`config.mk`:
```
export PLATFORM = ihp-sg13g2
export DESIGN_NAME = contador_passageiros
export DESIGN_NICKNAME = d
export VERILOG_FILES = /design/src/rtl/contador_passageiros_pkg.sv /design/src/rtl/contador_passageiros_filtro_sensor.sv /design/src/rtl/contador_passageiros.sv
export SDC_FILE = /design/constraint.sdc
export NUM_CORES = 1
export LEC_CHECK = 0
export BUFFER_PORTS_ARGS = -buffer_cell sg13g2_buf_2
export CORE_MARGIN = 22
export CORE_UTILIZATION = 45
export DETAILED_ROUTE_END_ITERATION = 8
export PLACE_DENSITY = 0.76
export SYNTH_ARGS = -nofsm -noshare
export SYNTH_HDL_FRONTEND = slang
export SYNTH_SLANG_ARGS = --single-unit
```
`constraint.sdc`:
```
create_clock -name clk -period 1.8 [get_ports clk]
set_input_delay 0.09 -clock clk [delete_from_list [all_inputs] [get_ports clk]]
set_output_delay 0.09 -clock clk [all_outputs]
set_load 0.01 [all_outputs]
```
`src/rtl/contador_passageiros_pkg.sv`:
```
// Shared definitions for the elevator occupancy counter: level codes,
// debounce filter state encoding and the occupancy-to-level decode.
package contador_passageiros_pkg;

    localparam logic [1:0] CAP_VAZIO    = 2'b00;
    localparam logic [1:0] CAP_BAIXA    = 2'b01;
    localparam logic [1:0] CAP_ALTA     = 2'b10;
    localparam logic [1:0] CAP_EXCEDIDA = 2'b11;

    typedef enum logic [2:0] {
        AGUARDA_REPOUSO = 3'd0,
        OCIOSO          = 3'd1,
        FILTRA_ALTA     = 3'd2,
        ATIVO           = 3'd3,
        FILTRA_BAIXA    = 3'd4
    } estado_filtro_t;

    // Half of the limit (integer division) splits the "low" and "high" bands.
    function automatic logic [1:0] decodifica_nivel(input int unsigned valor,
                                                    input int unsigned cap_max);
        logic [1:0] nivel;
        if (valor == 0)
            nivel = CAP_VAZIO;
        else if (valor <= cap_max / 2)
            nivel = CAP_BAIXA;
        else if (valor <= cap_max)
            nivel = CAP_ALTA;
        else
            nivel = CAP_EXCEDIDA;
        return nivel;
    endfunction

endpackage

```
`src/rtl/contador_passageiros_filtro_sensor.sv`:
```
// One door sensor conditioner: 2-FF synchronizer, debounce FSM and a
// single-cycle pulse when a stable high level is accepted.
module filtro_sensor
    import contador_passageiros_pkg::*;
#(
    parameter int DEBOUNCE_CICLOS = 4
) (
    input  logic clk,
    input  logic reset,
    input  logic sensor,
    output logic pulso
);

    localparam int CNT_W = $clog2(DEBOUNCE_CICLOS + 1);
    localparam logic [CNT_W-1:0] CNT_ULTIMO = CNT_W'(DEBOUNCE_CICLOS - 1);
    localparam logic [CNT_W-1:0] CNT_UM     = CNT_W'(1);
    localparam logic [CNT_W-1:0] CNT_ZERO   = '0;
    localparam bit AMOSTRA_UNICA = (DEBOUNCE_CICLOS == 1);

    logic sinc_a;
    logic sinc_b;

    estado_filtro_t estado;
    estado_filtro_t estado_prox;
    logic [CNT_W-1:0] cnt;
    logic [CNT_W-1:0] cnt_prox;
    logic pulso_prox;

    always_ff @(posedge clk) begin
        if (reset) begin
            sinc_a <= 1'b0;
            sinc_b <= 1'b0;
        end else begin
            sinc_a <= sensor;
            sinc_b <= sinc_a;
        end
    end

    always_ff @(posedge clk) begin
        if (reset) begin
            estado <= AGUARDA_REPOUSO;
            cnt    <= CNT_ZERO;
            pulso  <= 1'b0;
        end else begin
            estado <= estado_prox;
            cnt    <= cnt_prox;
            pulso  <= pulso_prox;
        end
    end

    // cnt holds how many consecutive qualifying samples have been seen,
    // including the one that caused entry into the current filter state.
    always_comb begin
        estado_prox = estado;
        cnt_prox    = cnt;
        pulso_prox  = 1'b0;
        unique case (estado)
            AGUARDA_REPOUSO: begin
                if (sinc_b) begin
                    cnt_prox = CNT_ZERO;
                end else if (cnt == CNT_ULTIMO) begin
                    estado_prox = OCIOSO;
                    cnt_prox    = CNT_ZERO;
                end else begin
                    cnt_prox = cnt + CNT_UM;
                end
            end
            OCIOSO: begin
                if (sinc_b) begin
                    if (AMOSTRA_UNICA) begin
                        estado_prox = ATIVO;
                        pulso_prox  = 1'b1;
                    end else begin
                        estado_prox = FILTRA_ALTA;
                        cnt_prox    = CNT_UM;
                    end
                end
            end
            FILTRA_ALTA: begin
                if (!sinc_b) begin
                    estado_prox = OCIOSO;
                    cnt_prox    = CNT_ZERO;
                end else if (cnt == CNT_ULTIMO) begin
                    estado_prox = ATIVO;
                    cnt_prox    = CNT_ZERO;
                    pulso_prox  = 1'b1;
                end else begin
                    cnt_prox = cnt + CNT_UM;
                end
            end
            ATIVO: begin
                if (!sinc_b) begin
                    if (AMOSTRA_UNICA) begin
                        estado_prox = OCIOSO;
                    end else begin
                        estado_prox = FILTRA_BAIXA;
                        cnt_prox    = CNT_UM;
                    end
                end
            end
            FILTRA_BAIXA: begin
                if (sinc_b) begin
                    estado_prox = ATIVO;
                    cnt_prox    = CNT_ZERO;
                end else if (cnt == CNT_ULTIMO) begin
                    estado_prox = OCIOSO;
                    cnt_prox    = CNT_ZERO;
                end else begin
                    cnt_prox = cnt + CNT_UM;
                end
            end
            default: begin
                estado_prox = AGUARDA_REPOUSO;
                cnt_prox    = CNT_ZERO;
            end
        endcase
    end

endmodule

```
`src/rtl/contador_passageiros.sv`:
```
// Elevator occupancy counter: filters entry/exit sensors, keeps a saturating
// occupant count, a sticky error flag and a registered capacity level code.
module contador_passageiros
    import contador_passageiros_pkg::*;
#(
    parameter int CAP_MAX         = 8,
    parameter int CONT_MAX        = 15,
    parameter int CONT_W          = 4,
    parameter int DEBOUNCE_CICLOS = 4
) (
    input  logic              clk,
    input  logic              reset,
    input  logic              sensor_entrada,
    input  logic              sensor_saida,
    input  logic              porta_aberta,
    input  logic              limpar_erro,
    output logic [CONT_W-1:0] ocupacao,
    output logic [1:0]        capacidade_atual,
    output logic              erro_contagem
);

    localparam logic [CONT_W-1:0] LIMITE = CONT_W'(CONT_MAX);
    localparam logic [CONT_W-1:0] UM     = CONT_W'(1);
    localparam logic [CONT_W-1:0] ZERO   = '0;

    logic pulso_entrada;
    logic pulso_saida;
    logic [CONT_W-1:0] ocupacao_prox;
    logic erro_evento;
    logic [1:0] nivel_prox;

    filtro_sensor #(
        .DEBOUNCE_CICLOS(DEBOUNCE_CICLOS)
    ) u_filtro_entrada (
        .clk   (clk),
        .reset (reset),
        .sensor(sensor_entrada),
        .pulso (pulso_entrada)
    );

    filtro_sensor #(
        .DEBOUNCE_CICLOS(DEBOUNCE_CICLOS)
    ) u_filtro_saida (
        .clk   (clk),
        .reset (reset),
        .sensor(sensor_saida),
        .pulso (pulso_saida)
    );

    // Any event seen with the door closed is suspicious: count nothing, flag it.
    always_comb begin
        ocupacao_prox = ocupacao;
        erro_evento   = 1'b0;
        if (pulso_entrada || pulso_saida) begin
            if (!porta_aberta) begin
                erro_evento = 1'b1;
            end else begin
                unique case ({pulso_entrada, pulso_saida})
                    2'b10: begin
                        if (ocupacao == LIMITE)
                            erro_evento = 1'b1;
                        else
                            ocupacao_prox = ocupacao + UM;
                    end
                    2'b01: begin
                        if (ocupacao == ZERO)
                            erro_evento = 1'b1;
                        else
                            ocupacao_prox = ocupacao - UM;
                    end
                    default: ocupacao_prox = ocupacao;
                endcase
            end
        end
    end

    always_comb begin
        nivel_prox = decodifica_nivel(32'(ocupacao), CAP_MAX);
    end

    // A new error in the same cycle as a clear request must survive the clear.
    always_ff @(posedge clk) begin
        if (reset) begin
            ocupacao         <= ZERO;
            capacidade_atual <= CAP_VAZIO;
            erro_contagem    <= 1'b0;
        end else begin
            ocupacao         <= ocupacao_prox;
            capacidade_atual <= nivel_prox;
            erro_contagem    <= erro_evento | (erro_contagem & ~limpar_erro);
        end
    end

endmodule
```
# Word-level counts from Yosys, hierarchy flattened
# Cells that the tools add are included.
# op_classes
magnitude_cmp	2
n_addsub	4
n_reduce_logical	16
shifts	0
mux	40
div_mod_pow	0
bitwise_logic	7
multipliers	0
n_eq_ne	23
# op_table
cell	count
$mux 3	24
$pmux 3 s5	2
$pmux 3 s4	2
$eq 3x2->1 const B	6
$ne 2x2->1 const B	6
$reduce_or 3->1	3
$mux 1	8
$mux 4	2
$pmux 4 s2	1
$reduce_and 4->1	2
$add 3x1->3 const B	2
$eq 3x1->1 const B	2
$eq 3x3->1 const B	2
$logic_not 3->1	2
$ne 3x3->1 const B	2
$reduce_or 2->1	3
$not 1->1	5
$reduce_and 5->1	1
$add 4x1->4 const B	1
$eq 4x4->1 const B	1
$le 4x3->1 const B	1
$le 4x4->1 const B	1
$logic_not 4->1	1
$ne 2x1->1 const B	2
other kinds (9)	10
# totals
latch_bits	0
ff_bits	25
rom_bits	0
output_inout_bits	7
memories	0
elab_cells	106
in_bits	6
mem_bits_rw	0

# Depth between registers and ports, before layout
# Gate-level depths: netlist (run 1).
# logic_depth
word_depth	6
ltp_mapped	5
depth_no_buf	4

# Hierarchy
# A second synthesis (run 1) with hierarchy kept.
# unflattened
cells_unflattened	165
hier_area_um2	2639.7
# by_module_without_submodules
mod	cells_per_inst	instances	area_per_inst_um2	seq_area_each_um2
filtro_sensor	59	2	937.9	440.9
contador_passageiros	47	1	763.8	342.9

# Worst setup path after synthesis (run 1)
# No wires, ideal clock.
# synth_timing
path_type	register -> register
start	reg ocupacao[2]
end	reg ocupacao[2]
setup_time_ns	0.118
path_stages_with_launch	6
setup_slack_ns	0.856
period_less_slack_ns	0.944
required_ns	1.682
path_buffers	1
arrival_ns	0.826
cell_sequence	dfrbpq_1 buf_8 or4_1 a22oi_1 nor3_1 mux2_1
# synth_via
elab_chain_cells	3
word_cells_on_any_way	10
cone_classes	2 x add/sub; 3 x eq/ne; 3 x mux; 2 x reduce/logical
# synth_lines
item	line_no	source
start, declared	contador_passageiros.sv:17	output logic [CONT_W-1:0] ocupacao,
start signal, assigned	contador_passageiros.sv:88	ocupacao <= ocupacao_prox;
$sub 4x1->4 (tied with other cells)	contador_passageiros.sv:69	ocupacao_prox = ocupacao - UM;
$mux 4 (tied with other cells)	contador_passageiros.sv:66	if (ocupacao == ZERO)
$pmux 4 s2 or $reduce_and 5->1 (tied branches)	--	
# Several ways; a longest one is shown, not always the timed one. The select of a mux whose other input is x is not followed.
# A chain may end at the register's enable or synchronous reset.

# Final worst setup path (run 1)
# layout_timing
start	reg ocupacao[0]
end	reg ocupacao[3]
# Same word-level chain as after synthesis.

==> impl_metrics.env, run 1 <==
export IMPL_status="complete, no violations"
export IMPL_dp_slack_ps=692
export IMPL_cts_made_buffers=5
export IMPL_cts_setup_buffers=0
export IMPL_cts_hold_fix_buffers=0
export IMPL_clk_path_buf_depth=2
export IMPL_seq_area_frac_synth=0.473
export IMPL_nWellTaps=0
export IMPL_swShare=0.161
export IMPL_antenna_found_initial=0
export IMPL_drcViolationCount=0
export IMPL_ys_top_cells_by_count="dfrbpq_1 (25), nor2b_1 (14), nor2_1 (11)"
export IMPL_final_fill_count=300
export IMPL_ant_nets=0
export IMPL_startpoint_type="flip-flop"
export IMPL_die_w_um=120
export IMPL_rsz0062_at_grt="no"
export IMPL_cts_clk_slew_worst_paths_ps=50
export IMPL_irDropWorstVdd_mv=1.90
export IMPL_timing_final_ws_setup_ps=659
export IMPL_setup_tns_ps=0
export IMPL_synth_top_area_cell="dfrbpq_1"
export IMPL_clk_latency_ps=190
export IMPL_cap_violations=0
export IMPL_cp_end_kind="flip-flop"
export IMPL_yosys_most_used_dff="dfrbpq_1"
export IMPL_netlist_cell_type_count=31
export IMPL_synth_ff_latch_count=25
export IMPL_io_buffers=12
export IMPL_yosysTopAreaCellShare=0.473
export IMPL_yosysMostFrequentCell="dfrbpq_1"
export IMPL_slew_headroom=0.915
export IMPL_p_int_uw=913
export IMPL_syn_area_per_cell_um2=16.1
export IMPL_first_iter_violations=116
export IMPL_hp_class="primary input to flip-flop"
export IMPL_switchingPower_uw=175
export IMPL_wl_per_cell_um=19.5
export IMPL_dieArea_um2=14400
export IMPL_timing_fmax_ghz=0.877
export IMPL_regArea_um2=1220
export IMPL_vias=1200
export IMPL_grt_pass1_wl_mm=6.87
export IMPL_drv_fanout=0
export IMPL_criticalPathCategory="flip-flop to flip-flop"
export IMPL_drt_total_wl_mm=4.07
export IMPL_h_tree_depth=2
export IMPL_cp_arrival_ps=1220
export IMPL_die_h_um=120
export IMPL_path_cells="buf_1, or4_1, a22oi_1, nor3_1, mux2_1"
export IMPL_grt_ovfl_total=0
export IMPL_yosys_warnings=1
export IMPL_finalCriticalPeriod_ps=1140
export IMPL_top_level_ports=13
export IMPL_cts_resized=0
export IMPL_start_util=0.479
export IMPL_worst_slew_pin_slew_ps=214
export IMPL_grt_pass1_vias=1170
export IMPL_multi_input_area_um2=1210
export IMPL_cp_slowest_cell="dfrbpq_1"
export IMPL_cts_root_buf="buf_4"
export IMPL_cts_sinks=25
export IMPL_syn2layout_area_growth_pct=14.1
export IMPL_max_stage_delay_ps=250
export IMPL_layout_drive_gt1_share=0.0865
export IMPL_worst_endpoint_required_ps=1880
export IMPL_dr_pass1_iters=4
export IMPL_vias_per_cell=5.77
export IMPL_dp_hpwl_mm=3.24
export IMPL_netlist_top_cells_area="dfrbpq_1 (47%), nor2b_1 (4.9%), mux2_1 (3.5%), a21oi_1 (3.2%), nor2_1 (3.1%)"
export IMPL_fp_coreArea_um2=5410
export IMPL_rows=19
export IMPL_power_density_nw_per_um2=368
export IMPL_pwr_share_seq=0.725
export IMPL_track_usage=0.0424
export IMPL_hold_violations=0
export IMPL_fin_crit_sh=0.634
export IMPL_setup_viol=0
export IMPL_synthCells=161
export IMPL_synth_area_um2=2590
export IMPL_critPathMaxFanout=7
export IMPL_power_leakage_nw=166
export IMPL_clkPwrFrac=0.206
export IMPL_antenna_cells=0
export IMPL_grt_max_degree=9
export IMPL_finalMaxSlewViolations=0
export IMPL_pwr_share_comb=0.069
export IMPL_cts_tree="done"
export IMPL_final_nets=213
export IMPL_clock_skew_ps=1.23
export IMPL_place_congestion=0.490
cell type report:
cell class / instances / share of cell area
Multi-Input combinational cell: 116 / 0.409
Inverter: 8 / 0.0147
Tie cell: 25 / 0.0613
Clock inverter: 3 / 0.00552
Sequential cell: 25 / 0.414
Timing Repair Buffer: 26 / 0.0712
Clock buffer: 5 / 0.0245
per-stage QoR:
stage / hold slack [ps] / utilization / std cells / cell area (um^2) / power, mW
final: 44.4 / 0.546 / 208 / 2960 / 1.09
after floorplan: 180 / - / 185 / 2770 / 0.853
after global routing: 29.8 / 0.546 / 208 / 2960 / 1.13
after detailed placement: 246 / 0.530 / 200 / 2870 / 0.871
after CTS: 37.7 / 0.546 / 208 / 2960 / 1.10
after global placement: 244 / 0.530 / 200 / 2870 / 0.866
sequential cells by signal, indices dropped and copies added (netlist names):
register                 cells
u_filtro_saida.pulso         1
u_filtro_entrada.pulso       1
capacidade_atual             2
u_filtro_saida.estado        3
erro_contagem                1
u_filtro_entrada.sinc_a      1
u_filtro_saida.sinc_a        1
u_filtro_entrada.cnt         3
u_filtro_entrada.estado      3
ocupacao                     4
u_filtro_entrada.sinc_b      1
u_filtro_saida.sinc_b        1
u_filtro_saida.cnt           3
critical path: cells and delay by family, from the launching register on:
kind / cells / cell delay, ps
AOI/OAI and AO/OA: 1 / 130
muxes: 1 / 190
and+or+nand+nor: 2 / 290
buffers and inverters: 1 / 170
DFF: 1 / 250
kinds of logic after synthesis:
family	count (synthesis)	share of synthesized area
xor+xnor	6	0.0336
flops	25	0.473
other cells	1	0.00280
compound gates	32	0.132
mux	5	0.0350
simple gates	73	0.266
buf+inv	19	0.0581
power groups by stage:
stage	clock, mW	combinational (mW)	sequential [mW]
2_1_floorplan	0	0.0604	0.793
3_3_place_gp	0	0.0695	0.797
3_5_place_dp	0	0.0732	0.798
4_1_cts	0.236	0.0737	0.787
5_1_grt	0.257	0.0850	0.788
6_report	0.224	0.0751	0.788
cell usage in the layout, fill, tap and decap left out, drive strengths merged:
master	Yosys	final
nor3	8	8
nor2	11	11
nand2b	3	3
nand3b	3	3
and4	3	3
o21ai	8	8
or4	1	1
nor4	5	5
a21o	3	3
a221oi	5	5
xnor2	2	2
inv	8	11
a22oi	7	7
and2	6	6
dfrbpq	25	25
nand4	1	1
buf	11	31
a21oi	9	9
or2	3	3
xor2	4	4
tiehi	1	25
nor2b	15	15
nand3	2	2
or3	2	2
and3	2	2
mux2	5	5
nand2	8	8
layer usage:
layer | up-vias | part of all wire | wire, um | global-route usage
Metal1 | 653 | - | - | -
Metal2 | 511 | 0.59 | 2400 | 0.121
Metal3 | 36 | 0.37 | 1510 | 0.0547
Metal4 | 0 | 0.039 | 159 | 0.00268
Metal5 | - | 0 | 0 | 0
final timing paths:
kind                                                        from                                to  slack, ps  cells past startpoint
worst max-delay path                    ocupacao[0]$_SDFFE_PP0P_          ocupacao[3]$_SDFFE_PP0P_        660                      5
worst min-delay path                                sensor_saida  u_filtro_saida.sinc_a$_SDFF_PP0_         40                      2
worst max register to register          ocupacao[0]$_SDFFE_PP0P_          ocupacao[3]$_SDFFE_PP0P_        660                      5
worst min register to register  u_filtro_saida.sinc_a$_SDFF_PP0_  u_filtro_saida.sinc_b$_SDFF_PP0_        260                      1
(Power assumes the default switching activity.)
==> inputs of run 2 (changes only) <==
- ABC_AREA: unset -> 1
- clock period: 1.8 -> 1.1 ns (I/O delays scaled with it)
==> run 2 against run 1 <==
Via count is 5.7% lower. Clock power is 65% higher. Final area shrank 2.2%. Total power rose by 79%. Combinational power rose to 3.0 times the previous value. Maximum frequency is 17% higher. Flip-flop and latch count did not move. Hold slack got worse by 30 ps.
==> impl_metrics.env, run 2 <==
export IMPL_status="complete, no violations"
export IMPL_nWellTaps=0
export IMPL_die_w_um=118
export IMPL_final_nets=225
export IMPL_startpoint="u_filtro_entrada.estado[0]$_SDFFE_PP0P_"
export IMPL_top_level_ports=13
export IMPL_largest_reg_flops=4
export IMPL_drt_total_wl_mm=3.64
export IMPL_synth_top_area_cell="dfrbpq_1"
export IMPL_clk_latency_ps=200
export IMPL_worst_slew_pin_slew_ps=254
export IMPL_drv_fanout=0
export IMPL_cp_slowest_cell="dfrbpq_1"
export IMPL_yosys_most_used_dff="dfrbpq_1"
export IMPL_first_iter_violations=49
export IMPL_grt_max_degree=9
export IMPL_switchingPower_uw=379
export IMPL_layout_drive_gt1_share=0.168
export IMPL_critical_path_top_delay_family="simple AND/OR/NAND/NOR gates"
export IMPL_grt_pass1_vias=1142
export IMPL_grt_ovfl_total=0
export IMPL_rsz0062_at_grt="no"
export IMPL_slew_headroom=0.899
export IMPL_clock_skew_ps=5.69
export IMPL_ys_top_cells_by_count="nand2_1 (33), dfrbpq_1 (25), nor2_1 (14)"
export IMPL_yosysTopAreaCellShare=0.492
export IMPL_clkPwrFrac=0.189
export IMPL_syn_area_per_cell_um2=14.3
export IMPL_wl_metal2_mm=1.99
export IMPL_antenna_found_initial=0
export IMPL_swShare=0.194
export IMPL_io_buffers=12
export IMPL_wl_per_cell_um=16.5
export IMPL_syn2layout_area_growth_pct=16.3
export IMPL_irDropWorstVdd_mv=10.3
export IMPL_synthCells=174
export IMPL_yosysMostFrequentCell="nand2_1"
export IMPL_clk_path_buf_depth=2
export IMPL_p_int_mw=1.57
export IMPL_netlist_top_cells_area="dfrbpq_1 (49%), nand2_1 (9.6%), a21oi_1 (4.7%), o21ai_1 (4.4%), nor2_1 (4.1%)"
export IMPL_layoutNonFillerInstCount=220
export IMPL_netlist_cell_type_count=25
export IMPL_yosys_warnings=1
export IMPL_timing_fmax_ghz=1.03
export IMPL_finalCriticalPeriod_ps=975
export IMPL_startpoint_type="flip-flop"
export IMPL_cpMostUsedCell="nor3_1"
export IMPL_drcViolationCount=0
export IMPL_layout_common_cells="nand2_1 (33), dfrbpq_1 (25), tiehi (25)"
export IMPL_vias=1132
export IMPL_start_util=0.469
export IMPL_cap_violations=0
export IMPL_dieArea_um2=14000
export IMPL_antenna_cells=0
export IMPL_cts_resized=0
export IMPL_power_density_nw_per_um2=675
export IMPL_cts_made_buffers=5
export IMPL_cts_root_buf="buf_4"
export IMPL_vias_per_cell=5.15
export IMPL_top_register="ocupacao"
export IMPL_dpl_cell_count=210
export IMPL_cts_tree="done"
export IMPL_wl_metal4_um=52
export IMPL_place_congestion=0.507
export IMPL_synth_ff_latch_count=25
export IMPL_fin_crit_sh=0.886
export IMPL_ant_nets=0
export IMPL_rows=19
export IMPL_setup_tns_ps=0
export IMPL_cp_end_kind="flip-flop"
export IMPL_max_stage_delay_ps=240
export IMPL_synth_mux_area_frac=0
export IMPL_fin_util=0.545
export IMPL_synthXorXnorAreaFrac=0.00584
export IMPL_r2r_start="u_filtro_entrada.estado[0]$_SDFFE_PP0P_"
export IMPL_cp_num_buf_inv=0
export IMPL_finalMaxSlewViolations=0
export IMPL_worst_endpoint_required_ps=1160
export IMPL_die_h_um=118
export IMPL_track_usage=0.0402
export IMPL_h_tree_depth=2
export IMPL_grt_pass1_wl_mm=6.25
export IMPL_dr_wl_metal3_mm=1.59
export IMPL_setup_viol=0
export IMPL_cts_sinks=25
export IMPL_fp_coreArea_um2=5310
export IMPL_pwr_share_seq=0.694
export IMPL_cts_clk_slew_worst_paths_ps=40
export IMPL_dp_hpwl_mm=2.79
export IMPL_min_from="reset"
export IMPL_seq_area_frac_synth=0.492
export IMPL_synth_compound_area_frac=0.0999
export IMPL_criticalPathCategory="flip-flop to flip-flop"
export IMPL_critPathMaxFanout=5
export IMPL_pwr_share_comb=0.116
export IMPL_hold_violations=0
export IMPL_synthSimpleGateAreaFrac=0.333
export IMPL_cp_arrival_ps=1040
export IMPL_path_cells="nor3_1, nand2_1, o21ai_1, a21oi_1, nor3_1"
export IMPL_power_leakage_nw=160
export IMPL_synth_area_um2=2490
export IMPL_synth_comb_area_leader="simple AND/OR/NAND/NOR gates"
export IMPL_final_common_cell="nand2_1"
export IMPL_dr_pass1_iters=4
export IMPL_hp_class="primary input to flip-flop"
## run 2: changes by cell type after synthesis, sizes merged, moves of 5 or more
cell | before | now
and2 | 6 | 1
nand2 | 8 | 37
a22oi | 7 | 2
mux2 | 5 | 0
buf | 11 | 2
nor2b | 15 | 10
a221oi | 5 | 0
nand3 | 2 | 11
nor2 | 11 | 17
inv | 8 | 22
## run 2: worst reg2reg max path: stages (launching register included)
cell and delay (ps):
dfrbpq_1 240, nor3_1 180, nand2_1 130, o21ai_1 90, a21oi_1 120, nor3_1 90
## run 2: power by group through the flow
stage | clock (mW) | combinational, mW | sequential, mW
2_1_floorplan | 0 | 0.177 | 1.36
5_1_grt | 0.420 | 0.262 | 1.36
4_1_cts | 0.392 | 0.223 | 1.35
3_3_place_gp | 0 | 0.216 | 1.37
3_5_place_dp | 0 | 0.217 | 1.37
6_report | 0.370 | 0.227 | 1.36
## run 2: area by class of cell
cell class              instances  area (um^2)
fillers                       316         2420
flip-flops and latches         25         1220
multi-input cells             124         1090
tie cells                      25          181
repair buffers                 16          156
inverters                      22          151
clock buffers                   5         72.6
clock inverters                 3         16.3
## run 2: path summary, 6_finish.rpt
| kind | end | slack, ps | cells after the start |
|---|---|---|---|
| setup / recovery | u_filtro_entrada.cnt[1]$_SDFFE_PP0P_ | 130 | 5 |
| setup reg to reg | u_filtro_entrada.cnt[1]$_SDFFE_PP0P_ | 130 | 5 |
| hold / removal | u_filtro_entrada.sinc_a$_SDFF_PP0_ | 10 | 2 |
| hold reg to reg | u_filtro_saida.sinc_b$_SDFF_PP0_ | 260 | 1 |
## run 2: repair_timing
action,4_1_cts,5_1_grt
setup buffers,0,0
hold endpoints to repair,1,1
hold buffers,1,1
## run 2: kinds of logic (layout without fill, tap and decap cells)
group | count (synthesis) | count (layout)
simple gates | 96 | 96
flops | 25 | 25
xor+xnor | 1 | 1
compound gates | 27 | 27
buf+inv | 24 | 46
other cells | 1 | 25
## run 2: through the flow
stage	hold WS (ps)	total power [mW]	instance area, um^2	setup WS (ps)
after floorplan	145	1.54	2660	277
after global placement	209	1.58	2770	147
after detailed placement	211	1.59	2770	170
after CTS	2.44	1.97	2880	149
after global routing	20.3	2.04	2890	29.0
final	14.7	1.95	2890	125
## run 2: metal layers
layer   up-vias  GRT usage  share of wire
Metal4        6          0          0.014
Metal5        -          0         0.0038
Metal2      463      0.104           0.55
Metal3       15     0.0618           0.44
Metal1      648          -              -
==> inputs of run 3 (changes only) <==
- ABC_AREA: 1 -> 0
- CORE_MARGIN: 22 -> unset
- CORE_UTILIZATION: 45 -> 59
- PLACE_DENSITY: 0.76 -> 0.93
==> run 3 against run 2 <==
Register-to-register slack lost 30 ps. Clock skew grew 6.3 ps. Clock-buffer cell count is the same. Flip-flop and latch count is the same. Clock power shrank 23%. First-iteration DRC count grew 24%. Final area grew 4.0%. Largest power group unchanged. Hold slack gained 24 ps. Final cell count shrank 3.2%. Die area shrank 27%.
==> impl_metrics.env, run 3 (same netlist as run 1, synthesis figures left out) <==
export IMPL_power_leakage_nw=92.5
export IMPL_cp_end_kind="flip-flop"
export IMPL_final_nets=218
export IMPL_setup_viol=0
export IMPL_r2r_cells=5
export IMPL_antenna_cells=0
export IMPL_power_density_nw_per_um2=564
export IMPL_cts_made_buffers=5
export IMPL_vias=1267
export IMPL_die_w_um=101
export IMPL_p_total_mw=1.70
export IMPL_nWellTaps=0
export IMPL_track_usage=0.0589
export IMPL_clock_skew_ps=12.0
export IMPL_h_tree_depth=2
export IMPL_wl_per_cell_um=19.5
export IMPL_io_buffers=12
export IMPL_cp_arrival_ps=1100
export IMPL_hp_class="primary input to flip-flop"
export IMPL_cts_setup_buffers=0
export IMPL_vias_per_cell=5.95
export IMPL_antenna_found_initial=0
export IMPL_clk_path_buf_depth=2
export IMPL_grt_max_degree=9
export IMPL_wl_metal4_um=217
export IMPL_cts_root_buf="buf_2"
export IMPL_dp_slack_ps=89.4
export IMPL_irDropWorstVdd_mv=3.62
export IMPL_dp_hpwl_mm=3.25
export IMPL_final_common_cell="tiehi"
export IMPL_dr_pass1_iters=4
export IMPL_cts_sinks=25
export IMPL_top_register="ocupacao"
export IMPL_rr_endpoint="ocupacao[3]$_SDFFE_PP0P_"
export IMPL_startpoint_type="flip-flop"
export IMPL_fp_coreArea_um2=4230
export IMPL_timing_final_ws_setup_ps=96.5
export IMPL_criticalPathCategory="flip-flop to flip-flop"
export IMPL_worst_slew_pin_slew_ps=208
export IMPL_layout_common_cells="tiehi (25), dfrbpq_1 (21), buf_2 (20)"
export IMPL_drt_total_wl_mm=4.15
export IMPL_status="complete, no violations"
export IMPL_first_iter_violations=61
export IMPL_grt_ovfl_total=0
export IMPL_ant_nets=0
export IMPL_finalMaxSlewViolations=0
export IMPL_grt_pass1_wl_mm=6.95
export IMPL_cts_clk_slew_worst_paths_ps=80
export IMPL_r2r_slack_ps=100
export IMPL_dieArea_um2=10300
export IMPL_wl_metal2_mm=2.37
export IMPL_worst_endpoint_required_ps=1190
export IMPL_rows=17
export IMPL_cap_violations=0
export IMPL_die_h_um=101
export IMPL_finalCriticalPeriod_ps=1000
export IMPL_cts_tree="done"
export IMPL_slew_headroom=0.917
export IMPL_largest_reg_flops=4
export IMPL_drv_fanout=0
export IMPL_start_util=0.613
export IMPL_r2r_start="ocupacao[0]$_SDFFE_PP0P_"
export IMPL_critPathMaxFanout=6
export IMPL_hold_violations=0
export IMPL_layout_drive_gt1_share=0.122
export IMPL_fin_util=0.712
export IMPL_min_to="u_filtro_saida.cnt[1]$_SDFFE_PP0P_"
export IMPL_syn2layout_area_growth_pct=16.1
export IMPL_drcViolationCount=0
export IMPL_min_from="reset"
export IMPL_place_congestion=0.502
export IMPL_timing_fmax_ghz=0.997
export IMPL_highest_layer="Metal4"
export IMPL_fin_crit_sh=0.912
export IMPL_grt_pass1_vias=1213
export IMPL_dr_wl_metal3_mm=1.56
export IMPL_min_path_cells=2
export IMPL_clk_latency_ps=200
export IMPL_top_level_ports=13
==> run 3: cell types whose count changed in the layout (fill, tap and decap cells not counted), sizes merged, moves of 6 or more <==
cell / before / now
nor2: 17 / 11
buf: 19 / 34
inv: 25 / 11
nand2: 37 / 8
nand3: 11 / 2
==> run 3: layout make-up <==
| cell class | instances | area (um^2) |
|---|---|---|
| clock inverters | 3 | 16.3 |
| inverters | 8 | 43.5 |
| flip-flops and latches | 25 | 1230 |
| clock buffers | 5 | 45.4 |
| multi-input cells | 116 | 1220 |
| fillers | 185 | 1220 |
| repair buffers | 31 | 270 |
| tie cells | 25 | 181 |
==> run 3: how the worst max path moves through the flow <==
stage / startpoint / end / slack, ps
after CTS: ocupacao[0]$_SDFFE_PP0P_ / erro_contagem$_SDFF_PP0_ / 60
after detailed placement: ocupacao[0]$_SDFFE_PP0P_ / ocupacao[3]$_SDFFE_PP0P_ / 90
after floorplan: ocupacao[2]$_SDFFE_PP0P_ / ocupacao[2]$_SDFFE_PP0P_ / 160
after global placement: ocupacao[0]$_SDFFE_PP0P_ / ocupacao[2]$_SDFFE_PP0P_ / 160
final: ocupacao[0]$_SDFFE_PP0P_ / ocupacao[3]$_SDFFE_PP0P_ / 100
after global routing: ocupacao[0]$_SDFFE_PP0P_ / erro_contagem$_SDFF_PP0_ / -2
==> run 3: layer usage <==
metal,track usage,vias up
Metal5,0,-
Metal4,0.00520,0
Metal3,0.0760,49
Metal2,0.168,556
Metal1,-,662
==> run 3: through the flow <==
step / cells / hold slack [ps] / TNS (ps) / cell area, um^2
2_1_floorplan: 185 / 145 / 0 / 2770
3_3_place_gp: 203 / 208 / 0 / 2890
3_5_place_dp: 203 / 215 / 0 / 2890
4_1_cts: 211 / 3.56 / 0 / 2960
5_1_grt: 213 / 25.8 / -1.88 / 3010
6_report: 213 / 38.5 / 0 / 3010
==> run 3: worst max-delay path, stage by stage (launching register included) <==
cell,delay (ps)
dfrbpq_2,240
buf_1,110
nand3_1,110
mux2_1,130
nor3_1,110
mux2_1,190
==> run 3: where the power goes <==
group | total (mW) | internal [mW] | switching (mW)
sequential | 1.28 | 1.26 | 0.0263
clock | 0.286 | 0.0998 | 0.186
combinational | 0.128 | 0.0564 | 0.0715
total | 1.70 | 1.41 | 0.284
==> run 3: repair_timing <==
item                       CTS  global route
hold endpoints to repair     0             2
setup endpoints to repair    0             3
hold buffers                 0             2
gates resized for setup      0             6
